===== src/rtl/myadder1_example_counter.sv =====
// Free-running up counter with synchronous clear, used as the beat index.
module myadder1_example_counter #(
  parameter int WIDTH = 8
) (
  input  logic             clk,
  input  logic             rst,
  input  logic             clear,
  input  logic             incr,
  output logic [WIDTH-1:0] count
);

  always_ff @(posedge clk) begin
    if (rst || clear)
      count <= '0;
    else if (incr)
      count <= count + WIDTH'(1);
  end

endmodule


===== config.mk =====
export PLATFORM = asap7
export DESIGN_NAME = myadder1_example_counter
export DESIGN_NICKNAME = d
export VERILOG_FILES = /design/src/rtl/myadder1_example_counter.sv
export SDC_FILE = /design/constraint.sdc
export NUM_CORES = 1
export LEC_CHECK = 0
export BUFFER_PORTS_ARGS = -buffer_cell BUFx2_ASAP7_75t_R
export CORE_AREA = 1 1 5.1 5.3
export CORNER = WC
export DETAILED_ROUTE_END_ITERATION = 16
export DIE_AREA = 0 0 6.1 6.3
export PLACE_DENSITY_LB_ADDON = 0.12
export SKIP_CTS_REPAIR_TIMING = 1
export SYNTH_ARGS = -nofsm -noshare
export SYNTH_HDL_FRONTEND = slang
export SYNTH_SLANG_ARGS = --single-unit
export TNS_END_PERCENT = 1

===== constraint.sdc =====
# times in ps, capacitances in fF
create_clock -name clk -period 490 [get_ports clk]
set_input_delay 49 -clock clk [delete_from_list [all_inputs] [get_ports clk]]
set_output_delay 49 -clock clk [all_outputs]
set_load 0.5 [all_outputs]

==> impl_summary.md, run 1 <==
Synth
Of the total synthesized cell area, the portion taken by XOR and XNOR cells is ~3.2%. The area of the mapped netlist is about 5.1 um2. A synthesized cell averages 0.127 um2.

Of the post-synthesis cell area, the dominant cell type holds 46.0%. Of the total synthesized cell area, the portion taken by AND, OR, NAND and NOR gates is about 28%. After synthesis, the largest family of logic cells by area is simple AND/OR/NAND/NOR gates. The biggest area consumer among synthesized cells is DFFHQNx1. The count of yosys warnings during synthesis is 1. The number of nets in the synthesized netlist is between 40 and 50. After synthesis, the cell types taking the most area are DFFHQNx1, AND3x1, INVx1.

The adder-cell area share of the yosys netlist is 0%. In this run, distinct cell masters in the synthesized netlist total 17. The post-synthesis compound-gate area fraction is 14.9%. Summing the sequential cell areas from Yosys gives 46.0% of the chip area. After technology mapping, the gate count stands at 40. The register bit total from synthesis is 8.

Clocking
The number of H-tree levels is 1. The number of buffers inserted during clock tree synthesis is 3. Counting along the longest clock path gives a buffer depth of 2. For the worst-skew pair, the clock arrives at the later sink with an insertion delay of 55 ps. TritonCTS built the clock tree.

The clock-pin transition on the worst setup and hold timing paths is 24 ps. Clock tree synthesis found a total of 8 sinks. The clock root buffer is BUFx2.

Setup path
The worst setup path is captured at a flip-flop. Across all register-to-register paths, the minimum setup slack is roughly 190 ps. The worst-case reg-to-reg path depth is 3.

By startpoint and endpoint, the worst setup path is classified as flip-flop to flip-flop. The worst setup path startpoint is count[2]$_SDFFE_PP0P_. For this run, the slowest stage of the critical path takes between 90 and 100 ps.

For the worst setup path, the data required time is 525 ps. The signal on the critical path passes through OR4x2 > OR4x1 > AOI21x1. Along the worst path, the maximum fanout reaches 6.

The worst reg2reg path startpoint is count[2]$_SDFFE_PP0P_. The critical path contains buffers and inverters numbering 0 combined. The slowest cell on the critical path is DFFHQNx1. The kind of cell with the highest combined delay on the critical path is simple AND/OR/NAND/NOR gates. The kind of launch point of the worst setup path is a flip-flop. The endpoint identified for the worst register-to-register timing path is count[6]$_SDFFE_PP0P_. Data on the critical path arrives at its endpoint at ~340 ps.

Route
The mean routed wirelength per cell is 1.00 um. Dividing the detail-routed via count by the number of cells gives 4.42. The wire length after detailed routing is approximately 84 um.

The remaining antenna violation count is 0. The count of vias placed by the detailed router is 371. The number of design-rule violations left by the first detailed-router iteration is 0.

In the routed design, unresolved DRC markers number 0. The count of TritonRoute iterations in the first routing pass is 1.

Layout
The area of the multi-input gates is between 2 and 2.5 um2. In the layout the commonest cells are BUFx2, INVx1, DFFHQNx1. Once layout is complete, the cells apart from fillers number 84. Relative to the synthesized area, the layout overhead comes to 37.4%. The total non-filler cell area in the finished layout is roughly 7.0 um2.

Cells fill 42.5% of the core in the end. The fraction of layout instances using a drive strength above 1 is about 39%. The register with the most flip-flops in the final layout is count. The filler cell count in the final layout is 96. The sequential cell area in the final layout is around 2.3 um2.

0 antenna diodes ended up in the layout. The net count of the finished layout is 60. The library cell used most frequently in the layout, excluding fill and tap cells, is BUFx2. The largest registers in the layout are count: 8 flops.

The register with the most flip-flops in the layout has 8 of them.

Pwr
Dividing total power by cell area gives a power density of 3890 mW/mm2. The static leakage is ~86 nW. Across the VDD grid, the largest voltage drop is 993 uV.

After layout, the design draws a total of 0.0271 mW.

Die
The row count is 15. The chip height is roughly 6.3 um. The floorplan step set the die width to 6.10 um. The die outline area is 38.4 um2.

The count of pins on the block boundary is 12. The starting density of the core is between 30 and 40%. The core footprint is 16.4 um2.

Place
The total of buffers placed on input and output ports is 11. Including well taps, the total number of placed cells is 81. The half-perimeter wire length after detailed placement is 64.5 um. The cell area after placement is 6.75 um2. The routability-driven placement congestion ratio is 0.475.

Global routing
For this run the aggregate overflow at the end of global routing stands at 0. The wire length of the first global-routing pass is 138 um. The pin count of the biggest net entering global routing is 9.

The global-route usage over all layers is 2.98%. The number of global-route vias before repair is ~360.

STA
The number of max-slew violations in the final report is 0. The count of final hold-check violations was 0. In the finished design, the share of the clock period the worst path needs comes to 61.9%. On the final layout, the worst clock skew is around 2.7 ps. The count of endpoints failing setup in the final report is 0.

After layout, the minimum clock period comes to 303 ps. The setup TNS is 0 ps. For this run, the top clock speed supported by timing is 3300 MHz. Setup repair after global routing left no endpoint under its margin. At the pin with the least slew margin, the transition time is 93.0 ps. Headroom to the max-slew limit came out at 70.9%.

Flow run
Max-cap violations in this run came to 0.

Hold path
The origin of the worst min-delay path is incr. The terminating pin of the worst hold path is count[0]$_SDFFE_PP0P_. The class of the tightest hold or removal check is primary input to flip-flop. Along the worst hold path, the cell count comes to 2.

Run status
The run finished with clean final reports.
==> report_power, final <==
part	switching [mW]	internal, mW	leakage [nW]
clock	0.00513	0.00487	2.83
sequential	0.000136	0.0154	20.2
combinational	0.000755	0.000722	62.7
==> layer usage <==
metal	wire length (um)	GRT usage (%)
M5	3	1.41
M2	33	5.65
M7	0	0
M3	34	4.31
M4	13	3.90
M6	0	0
==> cells by family (layout without fill, tap and decap cells) <==
group | after synthesis | in the layout
AND/OR/NAND/NOR | 15 | 15
XOR/XNOR | 1 | 1
flip-flops | 8 | 8
AO/OA/AOI/OAI | 7 | 7
buffers and inverters | 9 | 23
==> metrics by stage <==
stage	worst slack, ps	hold slack (ps)
floorplan	195	66.1
global placement	188	84.2
detailed placement	186	83.7
CTS	186	34.6
global route	176	34.3
finish	187	35.9
==> cells in the mapped netlist <==
cell and count:
DFFHQNx1 8, INVx1 8, AND3x1 4, OAI21x1 3, NAND2x1 2, OA21x2 2, OR3x1 2, OR4x1 2
AND2x2 1, AND3x2 1, AO21x1 1, AOI21x1 1, INVx2 1, NOR2x1 1, OR4x2 1, OR5x1 1
XNOR2x2 1
==> how the worst max path moves through the flow <==
stage / depth (start not counted) / endpoint
after floorplan: 3 / count[6]$_SDFFE_PP0P_
after global placement: 3 / count[6]$_SDFFE_PP0P_
after detailed placement: 3 / count[6]$_SDFFE_PP0P_
after CTS: 3 / count[6]$_SDFFE_PP0P_
after global routing: 3 / count[6]$_SDFFE_PP0P_
final: 3 / count[6]$_SDFFE_PP0P_
==> cell type report <==
| type | instances | area share [%] |
|---|---|---|
| Clock buffer | 3 | 3.14 |
| Inverter | 9 | 5.86 |
| Multi-Input combinational cell | 23 | 33.5 |
| Sequential cell | 8 | 33.5 |
| Tap cell | 30 | 12.6 |
| Timing Repair Buffer | 11 | 11.5 |
Note: power is estimated with default switching activity, not from simulation.
==> run 2, diff against run 1 <==
==> constraint.sdc (replaced) <==
# times in ps, capacitances in fF
create_clock -name clk -period 270 [get_ports clk]
set_input_delay 27 -clock clk [delete_from_list [all_inputs] [get_ports clk]]
set_output_delay 27 -clock clk [all_outputs]
set_load 0.5 [all_outputs]
==> run 2 against run 1 <==
Effect of this change: the flow now finishes with violations (negative setup slack); register-to-register slack got worse by 190 ps; sequential share of layout area decreased by 4.0 points; first-iteration DRC count increased by 2; largest cell class unchanged; worst setup slack got worse by 190 ps.
==> impl_summary.md, run 2 (same netlist as run 1, synthesis figures left out) <==
Run status
The flow ran to the end, but the final reports show violations. The final reports fail on negative setup slack.

STA
Setup repair after global routing could not meet its margin everywhere. The clock period minus final worst setup slack is 277 ps. Derived from the worst setup path, the maximum achievable clock frequency is 3610 MHz. The number of max-slew violations in the final report came to 0. The count of endpoints failing setup in the final report is 3. The worst pin sits at a relative slew slack of 70.0%. For the final database, setup skew stands at roughly 3.2 ps. The count of final hold-check violations is 0. At the pin with the least slew margin, the transition time is approximately 96 ps. The post-route fraction of the period consumed by the critical path is 103%. The worst setup margin is -7.01 ps.

Setup path
Data on the critical path is required at its endpoint by 306 ps. The setup path with the least slack is of type flip-flop to flip-flop. The worst setup path is captured at a flip-flop.

The worst register-to-register path has a setup slack of -7 ps. The largest driver fanout on the critical path is 3. The data arrival at the endpoint of the critical path is 313 ps.

The kind of launch point of the worst setup path is a flip-flop.

Global routing
Entering global routing, the biggest net connects 9 pins. For this run, the total global-route usage over all layers was measured as 3.39%. The aggregate global routing overflow is 0. The wire length of the first global-routing pass is 158 um. The number of global-route vias before repair is about 430.

Pwr
The worst-case vdd ir drop is roughly 1700 uV. The static leakage is approximately 110 nW. The power density normalized to cell area is 6220 mW/mm2. The total power consumption of the routed design is 0.0491 mW.

Flow run
Across the run, the number of max-cap violations was 0.

Layout
The post-route netlist has 50.0% of its cells at a drive strength greater than 1. The most frequent standard cell in the layout excluding fill and tap cells is BUFx2. The sequential cell area in the final layout is 2.33 um2.

The top register by number of flip-flops is count. The area of the multi-input gates is 2.33 um2. The largest registers in the layout are count: 8 flops.

Cells fill 48.2% of the core in the end. The filler cell count in the final layout is 106. The total number of nets in the final design is 70. The register with the most flip-flops in the layout has 8 of them.

Leaving out fill and tap cells, the most frequent cells in the layout are BUFx2, DFFHQNx1, INVx1. From synthesis to final layout, the design area changed by 55.7%. The final antenna diode count is 0.

Clocking
TritonCTS built the clock tree. The clock-pin transition on the worst setup and hold timing paths is between 20 and 25 ps. The latest clock arrival within the worst-skew pair is 55 ps. Clock tree synthesis found a total of 8 sinks.

In this run the number of H-tree levels came out at 1. The tree is rooted in a BUFx2. The number of buffers between clock root and the deepest sink is 2.

The number of buffers inserted during clock tree synthesis is 3.

Route
The remaining antenna violation count is 0. The first routing iteration left 2 violations. Before antenna repair, the detailed router went through 2 iterations.

Dividing the detail-routed wire length by the instance count gives 0.979 um. Across all layers, the routed design uses 422 vias. In the routed design, unresolved DRC markers number 0.

The detail-routed via count per cell is 4.49. The wire length after detailed routing is 92 um.

Die
The starting density of the core is 30.9%. The floorplan has 15 rows. The floorplan step defined a die boundary enclosing 38.4 um2. In this run the horizontal extent of the chip is 6.10 um.

The total area inside the core boundary comes to between 15 and 20 um2. 12 I/O pins were placed. The floorplan step set the die height to ~6.3 um.

Place
The HPWL after detailed placement is between 70 and 80 um. The total of buffers placed on input and output ports is 11. At the end of routability-driven placement, the weighted congestion stood at ~0.47.

Hold path
The path class of the tightest hold or removal check is primary input to flip-flop.
run 2: worst max-delay path, stage by stage, from the launching register on:
cell and delay [ps]:
DFFHQNx1 88, OR4x2 81, BUFx6f 34, OAI21x1 16
AND3x1 39
run 2: path summary, 6_finish.rpt:
kind,startpoint,endpoint,cells after the start
max,count[0]$_SDFFE_PP0P_,count[7]$_SDFFE_PP0P_,4
min,incr,count[0]$_SDFFE_PP0P_,2
max reg2reg,count[0]$_SDFFE_PP0P_,count[7]$_SDFFE_PP0P_,4
min reg2reg,count[6]$_SDFFE_PP0P_,count[6]$_SDFFE_PP0P_,2
run 2: area by class of cell:
type / count / share of cell area (%)
Timing Repair Buffer: 21 / 21.8
Clock buffer: 3 / 2.77
Sequential cell: 8 / 29.5
Multi-Input combinational cell: 23 / 29.5
Tap cell: 30 / 11.1
Inverter: 9 / 5.35
run 2: routing by layer:
layer | GRT usage, % | routed length (um) | share of wire [%] | vias up
M3 | 5.37 | 38 | 41 | 23
M7 | 0 | 0 | 0 | -
M4 | 2.75 | 11 | 12 | 9
M6 | 0 | 0 | 0 | 0
M2 | 6.56 | 36 | 39 | 208
M5 | 2.39 | 5 | 5.4 | 0
M1 | - | - | - | 182
run 2: through the flow:
step / std cells / setup WS [ps] / hold slack, ps / TNS, ps / instance area [um2]
2_1_floorplan: 40 / -19.9 / 44.1 / -46.7 / 5.07
3_3_place_gp: 91 / -11.4 / 75.6 / -30.9 / 7.57
3_5_place_dp: 91 / -8.43 / 75.7 / -24.8 / 7.57
4_1_cts: 94 / -7.68 / 12.8 / -23.5 / 7.79
5_1_grt: 94 / -14.8 / 12.1 / -47.5 / 7.90
6_report: 94 / -7.01 / 14.1 / -13.1 / 7.90
run 2: report_power, final:
| group | total [mW] | switching, mW | internal (mW) |
|---|---|---|---|
| combinational | 0.00309 | 0.00152 | 0.00148 |
| sequential | 0.0281 | 0.000164 | 0.0279 |
| clock | 0.0179 | 0.00910 | 0.00883 |
==> run 3, diff against run 2 <==
--- a/config.mk
+++ b/config.mk
@@ -11,6 +11,7 @@
 export DETAILED_ROUTE_END_ITERATION = 16
 export DIE_AREA = 0 0 6.1 6.3
 export PLACE_DENSITY_LB_ADDON = 0.12
+export REMOVE_ABC_BUFFERS = 1
 export SKIP_CTS_REPAIR_TIMING = 1
 export SYNTH_ARGS = -nofsm -noshare
 export SYNTH_HDL_FRONTEND = slang
==> run 3 against run 2 <==
Effect of this change: the run still ends with negative setup slack unresolved; highest routed layer unchanged; core utilization grew 0.36 points; critical path type unchanged; global-route usage increased by 0.058 points; critical path depth unchanged.
==> impl_summary.md, run 3 (same netlist as run 1, synthesis figures left out) <==
Run status
The run finished, with violations left. The checks that failed: negative setup slack.

Setup path
The kind of launch point of the worst setup path is a flip-flop. The classification of the worst setup path is flip-flop to flip-flop. The data arrival at the endpoint of the critical path is 309 ps. Traced cell by cell, the critical path runs through OR4x2 > BUFx6f > OAI21x1 > AND3x1. The worst setup path startpoint is count[1]$_SDFFE_PP0P_. The critical register-to-register path endpoint is count[7]$_SDFFE_PP0P_.

The slowest stage of the critical path belongs to the cell DFFHQNx1. Measured in cells, the most critical reg-to-reg path has a length of 4. The worst setup slack for register-to-register paths is -4 ps.

On the worst path, the slowest cell contributes a delay of 86 ps. The worst reg2reg path startpoint is count[1]$_SDFFE_PP0P_. The worst setup path endpoint is count[7]$_SDFFE_PP0P_.

The required arrival time at the worst endpoint is 305 ps. The largest driver fanout on the critical path is 3. The critical path capture point type is a flip-flop.

Route
The mean routed wirelength per cell is 1.00 um. The count of nets left with antenna violations once routing finished came out at 0. The count of vias placed by the detailed router is roughly 430. The number of design-rule violations left by the first detailed-router iteration is 0. Wires add up to between 90 and 100 um. The detail-routed via count per cell is 4.51. For this run, the detailed router's first-pass iteration total came to 1. In the routed design, unresolved DRC markers number 0.

Clocking
The number of H-tree levels is 1. The TritonCTS clock tree is built. The clock root buffer is BUFx2. Clock tree synthesis inserted a total of 3 buffers.

The latest clock arrival within the worst-skew pair is 54 ps. The number of buffers between clock root and the deepest sink is 2. The clock net sink count is 8. The clock-pin transition on the worst setup and hold timing paths is 23 ps.

Layout
The total number of nets in the final design is 71. The total non-filler cell area in the finished layout is 7.96 um2. The top register by number of flip-flops is count. The final antenna diode count is 0. The fraction of layout instances using a drive strength above 1 is 50.8%.

The filler cell count in the final layout is 104. Excluding fillers, the count of instances in the completed layout stands at 95. The library cells used most frequently in the layout, excluding fill and tap cells, are BUFx2, DFFHQNx1, INVx1. The register with the most flip-flops in the layout has 8 of them. Leaving out fill and tap cells, the most frequent cell in the layout is BUFx2. The largest registers in the layout are count: 8 flops. Relative to the synthesized area, the layout overhead comes to 56.9%.

Pwr
Registers are responsible for 57.4% of the overall power. The portion of total power attributed to the clock network is ~36%. Internal power comes to around 0.038 mW. The switching power share of the total is 21.6%. In this run, the combinational gates consume between 6 and 7% of the power.

In this run the power density over the cells is 6150 mW/mm2. The static leakage is 111 nW. The worst-case vdd ir drop is 1490 uV. The switching power of the nets is roughly 0.011 mW.

STA
The count of final hold-check violations is 0. Setup repair after global routing could not meet its margin everywhere. The routed design could run at a clock period as short as between 200 and 300 ps. Setup violations remaining at the end of the flow were counted as 3.

In this run the tightest slew margin relative to its limit is 70.0%. Between clock sinks in the finished design, the worst skew comes to ~2.8 ps. After routing, the total negative slack on setup checks comes to -7.71 ps.

The number of max-slew violations in the final report came to 0. The slew of the pin with the lowest slew margin is 96.0 ps. Timing would allow up to about 3600 MHz. The post-route fraction of the period consumed by the critical path is 102%. The worst setup margin is -4.37 ps.

Global routing
The first global-routing pass estimated 156 um of wire. The aggregate global routing overflow is 0. Entering global routing, the biggest net connects 9 pins.

Global routing used 3.44% of the available tracks across all layers. The number of global-route vias before repair is ~430.

Place
Routability-driven placement finished with a final weighted congestion of 0.472. After detailed placement, the design holds a cell count of 92. Port buffering added 11 buffers. The half-perimeter wire length after detailed placement is 77.9 um. The cell area after placement is 7.57 um2.

Die
The core footprint is 16.4 um2. The initialized floorplan defines 15 standard-cell rows. The starting density of the core is 30.9%. In this run the horizontal extent of the chip is 6.10 um.

For this design the top-level I/O count stands at 12. The die is 6.30 um tall. The die outline area is 38.4 um2.

Flow run
Across the run, the number of max-cap violations was 0.

Hold path
The class of the tightest hold or removal check is primary input to flip-flop.
[run 3: changes by cell type in the layout (fill, tap and decap cells not counted), sizes merged]
| cell | delta |
|---|---|
| BUF | +1 |
[run 3: how the worst min path moves through the flow]
stage | from | end | slack [ps] | cells after the start
2_1_floorplan | incr | count[0]$_SDFFE_PP0P_ | 44 | 1
3_3_place_gp | incr | count[0]$_SDFFE_PP0P_ | 77 | 2
3_5_place_dp | incr | count[0]$_SDFFE_PP0P_ | 76 | 2
4_1_cts | incr | count[0]$_SDFFE_PP0P_ | 14 | 2
5_1_grt | incr | count[0]$_SDFFE_PP0P_ | 12 | 2
6_report | incr | count[0]$_SDFFE_PP0P_ | 15 | 2
[run 3: final cells by class]
cell class / instances / area, um2 / share of cell area, %
sequential: 8 / 2.33 / 29.3
timing repair buffer: 22 / 1.78 / 22.3
inverter: 9 / 0.423 / 5.31
clock buffer: 3 / 0.219 / 2.75
multi-input combinational: 23 / 2.33 / 29.3
tap: 30 / 0.875 / 11.0
[run 3: worst max-delay path, delay by kind of cell (launching register included)]
| kind | cells | cell delay (ps) |
|---|---|---|
| and+or+nand+nor | 2 | 120 |
| DFF | 1 | 86 |
| buffers and inverters | 1 | 33 |
| AOI/OAI and AO/OA | 1 | 16 |
[run 3: per-layer routing]
metal | share of wire (%) | wire, um | global-route usage [%]
M7 | 0 | 0 | 0
M6 | 0 | 0 | 0
M5 | 6.3 | 6 | 2.83
M4 | 12 | 11 | 2.87
M3 | 41 | 39 | 5.45
M2 | 39 | 37 | 6.26
[run 3: power by group through the flow]
stage	clock [mW]	sequential (mW)	combinational (mW)
after detailed placement	0	0.0290	0.00314
after CTS	0.0180	0.0281	0.00314
after global routing	0.0192	0.0281	0.00329
final	0.0177	0.0281	0.00314
after floorplan	0	0.0291	0.00159
after global placement	0	0.0290	0.00316
[run 3: through the flow]
| step | total power, mW | util [%] | hold slack [ps] | worst slack [ps] |
|---|---|---|---|---|
| global placement | 0.0322 | 46.1 | 77.0 | -10.9 |
| floorplan | 0.0307 | - | 44.1 | -25.3 |
| global route | 0.0506 | 48.5 | 12.1 | -12.5 |
| CTS | 0.0493 | 47.5 | 13.6 | -8.01 |
| detailed placement | 0.0322 | 46.1 | 76.0 | -9.73 |
| finish | 0.0489 | 48.5 | 14.8 | -4.37 |
